[src/rtl/issue_rat_prf_redeemer.sv]
// Release queue feeding the rename freelist: holds freed PRFs until their flush group
// commits, drops them when it is abandoned. Optional `ISSUE_RAT_REDEEMER_DUP_CHECK_EN adds o_dup_error.
module issue_rat_prf_redeemer #(
    parameter int DEPTH_LOG2 = 4,
    parameter int PRF_WIDTH  = 6,
    parameter int FGR_WIDTH  = 3
) (
    input  logic                  clk,
    input  logic                  resetn,
    input  logic [PRF_WIDTH-1:0]  i_release_prf,
    input  logic [FGR_WIDTH-1:0]  i_release_fgr,
    input  logic                  i_release_fgr_speculative,
    input  logic                  i_release_valid,
    output logic                  o_release_ready,
    output logic [PRF_WIDTH-1:0]  o_redeemed_prf,
    output logic                  o_redeemed_valid,
    input  logic                  i_redeemed_ready,
    input  logic [FGR_WIDTH-1:0]  i_commit_fgr,
    input  logic                  i_commit_valid,
    input  logic [FGR_WIDTH-1:0]  i_abandon_fgr,
    input  logic                  i_abandon_valid,
    output logic [DEPTH_LOG2:0]   o_count
`ifdef ISSUE_RAT_REDEEMER_DUP_CHECK_EN
    ,
    output logic                  o_dup_error
`endif
);

    localparam int DEPTH = 1 << DEPTH_LOG2;

    typedef logic [DEPTH_LOG2:0]   ptr_t;
    typedef logic [DEPTH_LOG2-1:0] idx_t;

    ptr_t wptr, rptr, count;
    idx_t widx, ridx;

    logic [PRF_WIDTH-1:0] prf_mem [DEPTH];
    logic [FGR_WIDTH-1:0] fgr_mem [DEPTH];
    logic [DEPTH-1:0]     spec_q, killed_q;
    logic [DEPTH-1:0]     slot_valid, commit_hit, abandon_hit;

    logic full, empty, push, pop;
    logic push_commit_hit, push_abandon_hit;

    assign widx  = wptr[DEPTH_LOG2-1:0];
    assign ridx  = rptr[DEPTH_LOG2-1:0];
    assign count = wptr - rptr;
    assign empty = (wptr == rptr);
    assign full  = (wptr[DEPTH_LOG2] != rptr[DEPTH_LOG2]) && (widx == ridx);

    assign push = i_release_valid && !full;

    // A killed head drains silently; a live speculative head blocks everything behind it.
    assign o_redeemed_valid = !empty && !killed_q[ridx] && !spec_q[ridx];
    assign pop = !empty && (killed_q[ridx] || (!spec_q[ridx] && i_redeemed_ready));

    assign o_redeemed_prf  = o_redeemed_valid ? prf_mem[ridx] : '0;
    assign o_release_ready = !full;
    assign o_count         = count;

    assign push_abandon_hit = i_abandon_valid && (i_release_fgr == i_abandon_fgr);
    assign push_commit_hit  = i_commit_valid && (i_release_fgr == i_commit_fgr);

    // NOTE: every always_comb output gets a default before the loop so no latch is inferred.
    always_comb begin
        slot_valid  = '0;
        commit_hit  = '0;
        abandon_hit = '0;
        for (int i = 0; i < DEPTH; i++) begin
            slot_valid[i]  = {1'b0, idx_t'(idx_t'(i) - ridx)} < count;
            abandon_hit[i] = slot_valid[i] && spec_q[i] && i_abandon_valid &&
                             (fgr_mem[i] == i_abandon_fgr);
            commit_hit[i]  = slot_valid[i] && spec_q[i] && i_commit_valid &&
                             (fgr_mem[i] == i_commit_fgr);
        end
    end

    // NOTE: sequential state uses non-blocking assignments so every flop samples pre-edge values.
    always_ff @(posedge clk or negedge resetn) begin
        if (!resetn) begin
            wptr <= '0;
            rptr <= '0;
        end else begin
            if (push) wptr <= wptr + 1'b1;
            if (pop)  rptr <= rptr + 1'b1;
        end
    end

    // Abandon takes priority over a same-group commit in the same cycle.
    always_ff @(posedge clk or negedge resetn) begin
        if (!resetn) begin
            spec_q   <= '0;
            killed_q <= '0;
        end else begin
            for (int i = 0; i < DEPTH; i++) begin
                if (push && (idx_t'(i) == widx)) begin
                    spec_q[i]   <= i_release_fgr_speculative && !(push_commit_hit && !push_abandon_hit);
                    killed_q[i] <= i_release_fgr_speculative && push_abandon_hit;
                end else if (abandon_hit[i]) begin
                    killed_q[i] <= 1'b1;
                end else if (commit_hit[i]) begin
                    spec_q[i] <= 1'b0;
                end
            end
        end
    end

    // NOTE: payload storage is not reset; the reset flags and pointers make stale contents unreachable.
    always_ff @(posedge clk) begin
        if (push) begin
            prf_mem[widx] <= i_release_prf;
            fgr_mem[widx] <= i_release_fgr;
        end
    end

`ifdef ISSUE_RAT_REDEEMER_DUP_CHECK_EN
    logic dup_hit;

    always_comb begin
        dup_hit = 1'b0;
        for (int i = 0; i < DEPTH; i++) begin
            if (slot_valid[i] && !killed_q[i] && (prf_mem[i] == i_release_prf)) dup_hit = 1'b1;
        end
    end

    always_ff @(posedge clk or negedge resetn) begin
        if (!resetn)             o_dup_error <= 1'b0;
        else if (push && dup_hit) o_dup_error <= 1'b1;
    end
`endif

endmodule
[config.mk]
export PLATFORM = asap7
export DESIGN_NAME = issue_rat_prf_redeemer
export DESIGN_NICKNAME = d
export VERILOG_FILES = /design/src/rtl/issue_rat_prf_redeemer.sv
export SDC_FILE = /design/constraint.sdc
export NUM_CORES = 1
export LEC_CHECK = 0
export ABC_AREA = 1
export BUFFER_PORTS_ARGS = -buffer_cell BUFx2_ASAP7_75t_R
export CAP_MARGIN = 10
export CORE_ASPECT_RATIO = 1.25
export CORE_MARGIN = 1.5
export CORE_UTILIZATION = 45
export CORNER = BC
export DETAILED_ROUTE_END_ITERATION = 8
export SYNTH_ARGS = -nofsm -noshare
export SYNTH_HDL_FRONTEND = slang
export SYNTH_SLANG_ARGS = --single-unit
[constraint.sdc]
# times in ps, capacitances in fF
create_clock -name clk -period 330 [get_ports clk]
set_clock_uncertainty 5 [all_clocks]
set_input_delay 16.5 -clock clk [delete_from_list [all_inputs] [get_ports clk]]
set_output_delay 16.5 -clock clk [all_outputs]
set_load 3 [all_outputs]
Word-level counts from Yosys, hierarchy flattened
Memory sizes are Yosys's and may differ from the RTL's.
Index checks and enable logic that the tools add are counted.
- register bits: 42
- input port bits: 22
- output and inout port bits: 13
- RAM bits: 144
- memories: 2
- logic and storage cells: 390
- reduce and logical (&&, ||, !) cells: 163
- multiplexer cells: 87
- add/subtract/negate cells: 19
- magnitude comparators: 17
- equal/unequal tests: 68
- memory list (name ; words ; bits a word ; rd ports ; clocked after memory_dff ; write ports ; line ; text):
    prf_mem ; 16 ; 6 ; 1 ; 0 ; 1 ; 37 ; logic [PRF_WIDTH-1:0] prf_mem [DEPTH];
    fgr_mem ; 16 ; 3 ; 16 ; 0 ; 1 ; 38 ; logic [FGR_WIDTH-1:0] fgr_mem [DEPTH];
- operator list (kind ; count):
    $logic_and A1 B1 Y1 ; 107
    $eq A3 B3 Y1 ; 34
    $mux W1 ; 84
    $lt A4 B5 Y1 ; 16
    $reduce_bool A2 Y1 ; 32
    $eq A4 B4 Y1 const A ; 8
    $ne A2 B1 Y1 const B ; 16
    $reduce_and A2 Y1 ; 16
    $sub A4 B4 Y4 const A ; 8
    $eq A3 B4 Y1 const A ; 4
    $sub A3 B4 Y4 const A ; 4
    $add A5 B1 Y5 const B ; 2
    $bmux W1 S4 ; 2
    $eq A2 B4 Y1 const A ; 2
    $sub A1 B4 Y4 const A ; 2
    $sub A2 B4 Y4 const A ; 2
    $logic_not A1 Y1 ; 6
    $mux W6 ; 1
    $eq A5 B5 Y1 ; 1
    $lt A4 B5 Y1 const B ; 1
    $sub A5 B5 Y5 ; 1
    $eq A1 B4 Y1 const A ; 1
    $eq A4 B4 Y1 ; 1
    $logic_not A4 Y1 ; 1
    other kinds (2) ; 2

Logic depth before layout (Yosys ltp)
Gate-level depths: netlist of run 1.
- word-level depth: 8
- mapped depth: 14
- depth with buffers taken out: 12

Least setup slack after synthesis of run 1
Ideal clock, no wire load.
- path kind: flip-flop to flip-flop
- start point: reg rptr[1]
- end point: reg spec_q[14]
- data required time: 309.9 ps
- buffers on the path: 3
- arrival time: 239.2 ps
- setup time: 15.1 ps
- stages on the path, launching flop included: 13
- setup slack: 70.7 ps
- period minus slack after synthesis: 259.3 ps
- path through: DFFASRHQNx1 > BUFx6f > INVx4 > BUFx6f > NAND2x2 > OAI21x1 > AOI21x1 > XOR2x2 > BUFx12f > AO21x1 > OAI21x1 > NAND2x1 > AOI21x1
- cells in the longest elaborated chain, start to end: 7
- elaborated cells between the ends (all ways): 17
- those cells by class: add/sub: 2; order compare: 1; eq/ne: 2; mux: 1; reduce/logical: 11
- ends and longest elaborated chain (what ; line ; text):
    start: declaration ; 34 ; ptr_t wptr, rptr, count;
    start signal: assignment ; 85 ; if (pop) rptr <= rptr + 1'b1;
    $sub A5 B5 Y5 * ; 47 ; assign count = wptr - rptr;
    via o_count[3] ; 22 ; output logic [DEPTH_LOG2:0] o_count
    $lt A4 B5 Y1 * ; 70 ; slot_valid[i] = {1'b0, idx_t'(idx_t'(i) - ridx)} < count;
    $logic_and A1 B1 Y1 * ; 71, 73 ;
    $logic_and A1 B1 Y1, on equally long branches (2 in series) ; 71, 73 ;
    $ne A2 B1 Y1 (no line) or $reduce_bool A2 Y1 (tied branches) ; - ;
    $reduce_and A2 Y1 (no line) * ; - ;
    end signal: indexed assignment ; 97 ; spec_q[i] <= i_release_fgr_speculative && !(push_commit_hit && !push_abandon_hit);
    end: declaration ; 39 ; logic [DEPTH-1:0] spec_q, killed_q;
The timed path passes the listed nets; every way through them passes the cells marked *.
A chain may end at the register's enable or synchronous reset.

Worst setup path in the final report of run 1
- start point: reg rptr[0]
- end point: out o_redeemed_prf[4]
- cells in the longest elaborated chain, start to end: 6
- elaborated cells between the ends (all ways): 12
- those cells by class: eq/ne: 1; mux: 5; reduce/logical: 5; memory: 1
- ends and longest elaborated chain (what ; line ; text):
    $bmux W1 S4 ; 54 ; assign o_redeemed_valid = !empty && !killed_q[ridx] && !spec_q[ridx];
    $mux W1 (implied by the code) ; 54 ;
    $logic_not A1 Y1 ; 54 ;
    $logic_and A1 B1 Y1 (2 in series) ; 54 ;
    $mux W6 * ; 57 ; assign o_redeemed_prf = o_redeemed_valid ? prf_mem[ridx] : '0;
    end: declaration ; 15 ; output logic [PRF_WIDTH-1:0] o_redeemed_prf,
Every way passes the cells marked *; elsewhere a longest branch is shown, timed or not. The select of a mux whose other input is x is not followed.

==> results.sh, run 1 <==
export IMPL_synth_comb_area_leader="simple AND/OR/NAND/NOR gates"
export IMPL_whs_path_depth=4
export IMPL_hold_viol_final=0
export IMPL_synth_warnings=1
export IMPL_multi_input_area_um2=105
export IMPL_drive_above_1_share_pct=32.2
export IMPL_port_buffer_count=34
export IMPL_die_area_um2=522
export IMPL_hold_start="i_release_prf[4]"
export IMPL_gp_congestion=0.576
export IMPL_reg2reg_to="killed_q[12]"
export IMPL_worst_hold_path_endpoint="prf_mem[8][4]"
export IMPL_ys_seq_elements=186
export IMPL_fin_ws_ps=6.43
export IMPL_cp_slowest_cell="DFFASRHQNx1"
export IMPL_powerDensity_nw_per_um2=39800
export IMPL_critPathMaxStageDelay_ps=58
export IMPL_critPathArrivalTime_ps=302
export IMPL_core_um2=387
export IMPL_track_usage_pct=9.56
export IMPL_place_hpwl_um=2850
export IMPL_synth_compound_area_share_pct=24.9
export IMPL_grt_max_degree=43
export IMPL_clock_latency_ps=63
export IMPL_tritoncts="built"
export IMPL_report_final_slew_viol_count=0
export IMPL_finalCritPeriodShare_pct=98.1
export IMPL_die_h_um=25.2
export IMPL_clockBufferDepth=2
export IMPL_num_fill_cells=2070
export IMPL_synthFlopType="DFFHQNx1"
export IMPL_drc_errors=0
export IMPL_cts_htree_levels=4
export IMPL_critical_path_top_delay_family="compound AO/OA/AOI/OAI gates"
export IMPL_nets=1572
export IMPL_hold_class="input pin to register"
export IMPL_slew_headroom_pct=54.9
export IMPL_drt_iter0_markers=174
export IMPL_root_buffer="BUFx8"
export IMPL_ir_worst_vdd_mv=11.2
export IMPL_grt_pass1_vias=10900
export IMPL_clock_fmax_ghz=3.09
export IMPL_synthSimpleGateAreaFrac_pct=25.3
export IMPL_criticalPathCategory="register to output pin"
export IMPL_ys_types=40
export IMPL_synth_adder_area_share_pct=0.148
export IMPL_rsz0062_at_grt="true"
export IMPL_fin_util_pct=51.2
export IMPL_path_max_fanout=10
export IMPL_grt_pass1_wl_um=6250
export IMPL_dr_pass1_iters=4
export IMPL_seq_area_um2=57.9
export IMPL_wl_per_cell_um=2.45
export IMPL_r2r_start="rptr[0]"
export IMPL_async_flop_share_pct=22.6
export IMPL_cts_buffers=17
export IMPL_syn_inst=1433
export IMPL_areaGrowthSynthToFinish_pct=12.0
export IMPL_r2r_setup_slack_ps=20
export IMPL_diodes=0
export IMPL_synth_most_common_cell="NAND2x1"
export IMPL_tightest_slew_ps=144
export IMPL_crit_chain="BUFx3 -> BUFx4 -> AO21x1 -> OAI22x1 -> NOR2x1 -> AOI22x1 -> NOR2x2 -> OA21x2 -> BUFx6f"
export IMPL_setup_tns_ps=0
export IMPL_synth_commonest_cells="NAND2x1 (208), NOR2x1 (170), DFFHQNx1 (144)"
export IMPL_setup_viol=0
export IMPL_start_util_pct=45.7
export IMPL_cp_end_kind="output pin"
export IMPL_rr_worst_depth=12
export IMPL_worst_path_stages=9
export IMPL_synth_top_area_share_pct=23.7
export IMPL_worstPathRequired_ps=309
export IMPL_drv_cap=0
export IMPL_synth_xor_area_share_pct=8.79
export IMPL_clkTransAtPathRegs_ps=12
export IMPL_min_period_ps=324
export IMPL_vias_per_cell=7.25
export IMPL_ys_top_cells_by_area="DFFHQNx1 (24%), NAND2x1 (10%), DFFASRHQNx1 (9.0%)"
export IMPL_syn_avg_cell_area_um2=0.124
export IMPL_startpoint_type="register"
export IMPL_io_pins=35
export IMPL_ant_nets=0
export IMPL_total_power_mw=7.89
export IMPL_timing_critical_path_buf_inv=3
export IMPL_status="complete, no violations"
export IMPL_vias=12500
export IMPL_p_leak_nw=122
export IMPL_fp_row_count=81
export IMPL_netlist_area_um2=177
export IMPL_synth_top_cell_by_area="DFFHQNx1"
export IMPL_wirelength_um=4220
export IMPL_cts_sinks=186
export IMPL_overflow=0
export IMPL_pre_cts_slack_ps=23.8
export IMPL_die_w_um=20.7
export IMPL_ys_seq_area_share_pct=32.7
-- area by class of cell --
| type | instances | share of cell area [%] |
|---|---|---|
| Clock buffer | 22 | 3.68 |
| Multi-Input combinational cell | 1012 | 53.0 |
| Timing Repair inverter | 1 | 0.0294 |
| Inverter | 145 | 3.30 |
| Tie cell | 42 | 0.926 |
| Clock inverter | 10 | 0.985 |
| Tap cell | 162 | 2.38 |
| Timing Repair Buffer | 145 | 6.48 |
| Sequential cell | 186 | 29.2 |
-- per-stage QoR --
stage,hold WS [ps],std cells,cell area (um2)
after floorplan,-5.40,1474,179
after global placement,37.8,1622,182
after detailed placement,37.6,1622,182
after CTS,2.22,1705,196
after global routing,2.59,1725,198
final,4.99,1725,198
-- metal layers --
metal  part of all wire [%]  vias to the layer above  wire, um  GRT usage, %
M1                        -                     4823         -             -
M2                       41                     7021      1750          23.4
M3                       49                      621      2080          19.6
M4                      8.2                       37       345          1.74
M5                      1.1                        0        46          1.61
M6                        0                        0         0             0
M7                        0                        -         0             0
-- registers in the layout (all words and copies together), names as in the netlist --
| register | count |
|---|---|
| spec_q | 16 |
| fgr_mem | 48 |
| rptr | 5 |
| killed_q | 16 |
| prf_mem | 96 |
| wptr | 5 |
-- what timing repair did --
item | CTS | global route
endpoints found under the setup margin | 7 | 12
gates resized for setup | 13 | 19
setup buffers | 14 | 16
pin swaps | 6 | 7
endpoints found under the hold margin | 136 | 1
hold buffers | 34 | 1
cloned | 3 | 3
-- worst max path at each step --
stage                     startpoint                end
after global routing         rptr[0]  o_redeemed_prf[5]
after detailed placement     rptr[0]         spec_q[13]
final                        rptr[0]  o_redeemed_prf[4]
after global placement       rptr[0]         spec_q[13]
after floorplan              rptr[1]         spec_q[14]
after CTS                    rptr[0]  o_redeemed_prf[5]
-- worst min-delay path, stage by stage --
cell and delay (ps):
BUFx2 11, BUFx2 15, BUFx2 22, OA21x2 19
-- power by group --
part	switching [mW]	internal [mW]
Sequential	0.349	1.62
Combinational	2.64	2.19
Clock	0.420	0.674
-- placed cells by master, fill, tap and decap left out, types with 3 or more instances in the layout --
cell type and count:
AOI211x1 5, DFFHQNx1 144, AO21x1 141, INVx1 139, OAI22x1 7, NAND3x1 8
BUFx2 63, INVx2 3, BUFx4 4, OA211x2 13, BUFx3 64, NAND2x2 6
BUFx6f 12, AND2x2 39, OR5x1 5, NOR2x2 5, NOR3x1 7, AND4x1 10
BUFx24 4, NOR2x1 168, OAI21x1 54, DFFASRHQNx1 42, AOI22x1 4, XNOR2x2 35
INVx3 4, OR4x1 10, XOR2x2 62, AND5x1 8, TIEHIx1 42, OR2x2 11
AOI21x1 57, NAND2x1 206, BUFx16f 16, OA21x2 140
-- kinds of logic (layout without fill, tap and decap cells) --
logic type / count (synthesis) / in the layout
AOI/OAI and AO/OA: 426 / 426
xor gates and xnor gates: 97 / 97
and+or+nand+nor: 487 / 487
other: 1 / 42
buffers and inverters: 234 / 323
DFF: 186 / 186
adders and majority gates: 2 / 2
No activity file was read; power rests on OpenSTA's default activity.
==> run 2, diff against run 1 <==
- SETUP_SLACK_MARGIN: not set -> 15.0
==> results.sh, run 2 (synthesis results as in run 1) <==
export IMPL_status="complete, no violations"
export IMPL_critPathCapture="o_redeemed_prf[5]"
export IMPL_grt_pass1_wl_um=6340
export IMPL_startpoint_type="register"
export IMPL_drt_iter0_markers=165
export IMPL_top_register="prf_mem"
export IMPL_r2r_setup_slack_ps=9
export IMPL_clkTransAtPathRegs_ps=14
export IMPL_hold_viol_final=0
export IMPL_cts_htree_levels=4
export IMPL_drv_cap=0
export IMPL_areaGrowthSynthToFinish_pct=12.8
export IMPL_reg_top3="prf_mem x96, fgr_mem x48"
export IMPL_root_buffer="BUFx8"
export IMPL_fin_cells=1740
export IMPL_overflow=0
export IMPL_grt_pass1_vias=11000
export IMPL_drc_errors=0
export IMPL_dp_cells=1622
export IMPL_p_leak_nw=124
export IMPL_stdcell_area_um2=200
export IMPL_critical_path_top_delay_family="compound AO/OA/AOI/OAI gates"
export IMPL_critPathArrivalTime_ps=300
export IMPL_core_um2=387
export IMPL_crit_chain="BUFx3 -> BUFx16f -> AO21x1 -> AO21x1 -> AOI21x1 -> INVx1 -> NAND2x1 -> AO21x1 -> NOR2x2 -> OA21x2 -> BUFx6f"
export IMPL_gp_congestion=0.576
export IMPL_worstPathRequired_ps=309
export IMPL_clockBufferDepth=2
export IMPL_setup_viol=0
export IMPL_timing_critical_path_buf_inv=4
export IMPL_hold_class="input pin to register"
export IMPL_critPathMaxStageDelay_ps=52
export IMPL_criticalPathCategory="register to output pin"
export IMPL_die_h_um=25.2
export IMPL_clock_latency_ps=63
export IMPL_reg2reg_to="spec_q[6]"
export IMPL_place_hpwl_um=2850
export IMPL_startpoint="rptr[0]"
export IMPL_layout_common_cells="NAND2x1 (206), NOR2x1 (168), DFFHQNx1 (144), AO21x1 (141), OA21x2 (140)"
export IMPL_cpMostUsedCell="AO21x1"
export IMPL_vias=12600
export IMPL_min_period_ps=321
export IMPL_diodes=0
export IMPL_wl_per_cell_um=2.45
export IMPL_die_area_um2=522
export IMPL_io_pins=35
export IMPL_nets=1587
export IMPL_cp_slowest_cell="DFFASRHQNx1"
export IMPL_tritoncts="built"
export IMPL_drive_above_1_share_pct=32.8
export IMPL_worst_path_stages=11
export IMPL_total_power_mw=8.01
export IMPL_finalCritPeriodShare_pct=97.3
export IMPL_powerDensity_nw_per_um2=40100
export IMPL_num_fill_cells=2059
export IMPL_report_final_slew_viol_count=0
export IMPL_track_usage_pct=9.74
export IMPL_largest_reg_flops=96
export IMPL_dr_pass1_iters=4
export IMPL_cts_sinks=186
export IMPL_ir_worst_vdd_mv=10.1
export IMPL_vias_per_cell=7.25
export IMPL_die_w_um=20.7
export IMPL_slew_headroom_pct=55.5
export IMPL_path_max_fanout=7
export IMPL_tightest_slew_ps=142
export IMPL_fp_row_count=81
export IMPL_wirelength_um=4260
export IMPL_whs_path_depth=4
export IMPL_start_util_pct=45.7
export IMPL_rr_worst_depth=11
export IMPL_r2r_start="rptr[0]"
export IMPL_port_buffer_count=34
export IMPL_cts_buffers=17
export IMPL_dpl_cell_area_um2=182
export IMPL_cp_end_kind="output pin"
export IMPL_grt_max_degree=43
export IMPL_rsz0062_at_grt="true"
export IMPL_final_common_cell="NAND2x1"
export IMPL_clock_fmax_ghz=3.11
export IMPL_ant_nets=0
export IMPL_fin_util_pct=51.6
[run 2: power by group]
group          internal, mW  switching (mW)
logic                  2.28            2.67
registers              1.62           0.347
clock network         0.674           0.421
[run 2: how the worst min path moves through the flow]
stage,start,slack [ps],end
2_1_floorplan,resetn,-5,killed_q[0]
3_3_place_gp,i_release_prf[1],38,prf_mem[15][1]
3_5_place_dp,i_release_prf[1],38,prf_mem[15][1]
4_1_cts,i_release_prf[2],2,prf_mem[10][2]
5_1_grt,i_release_prf[2],3,prf_mem[10][2]
6_report,i_release_fgr[0],5,fgr_mem[3][0]
[run 2: worst reg2reg max path, stage by stage (launching register included)]
cell         delay, ps
DFFASRHQNx1         51
BUFx3               20
BUFx3               14
BUFx5               34
NOR2x1              44
NAND2x1             25
XOR2x2              35
INVx1               20
XOR2x2              24
NOR2x1              10
NOR3x1              11
OAI21x1             10
[run 2: per-layer routing]
metal,vias up,track usage (%),wire [um]
M1,4853,-,-
M2,7079,23.7,1740
M3,631,19.9,2080
M4,55,1.94,373
M5,0,1.73,63
M6,0,0,0
M7,-,0,0
[run 2: area by class of cell]
class	instances	area [um2]	share of cell area, %
clock buffers	22	7.29	3.65
well taps	162	4.72	2.36
flip-flops and latches	186	57.9	29.0
repair buffers	159	14.2	7.13
repair inverters	2	0.117	0.0584
clock inverters	10	1.95	0.978
multi-input cells	1012	105	52.6
tie cells	42	1.84	0.920
inverters	145	6.56	3.28
[run 2: what timing repair did]
| action | 4_1_cts | 5_1_grt |
|---|---|---|
| cloned | 6 | 2 |
| setup endpoints to repair | 8 | 36 |
| resized for setup | 32 | 4 |
| hold buffers | 34 | 1 |
| endpoints found under the hold margin | 136 | 1 |
| setup buffers | 28 | 15 |
| pin swaps | 15 | 13 |
[run 2: through the flow]
| step | setup slack (ps) | setup TNS (ps) | hold WS (ps) |
|---|---|---|---|
| finish | 8.78 | 0 | 4.71 |
| global route | -2.07 | -11.4 | 2.59 |
| CTS | 12.1 | 0 | 2.22 |
| detailed placement | 23.8 | 0 | 37.6 |
| global placement | 27.0 | 0 | 37.8 |
| floorplan | 70.7 | 0 | -5.40 |
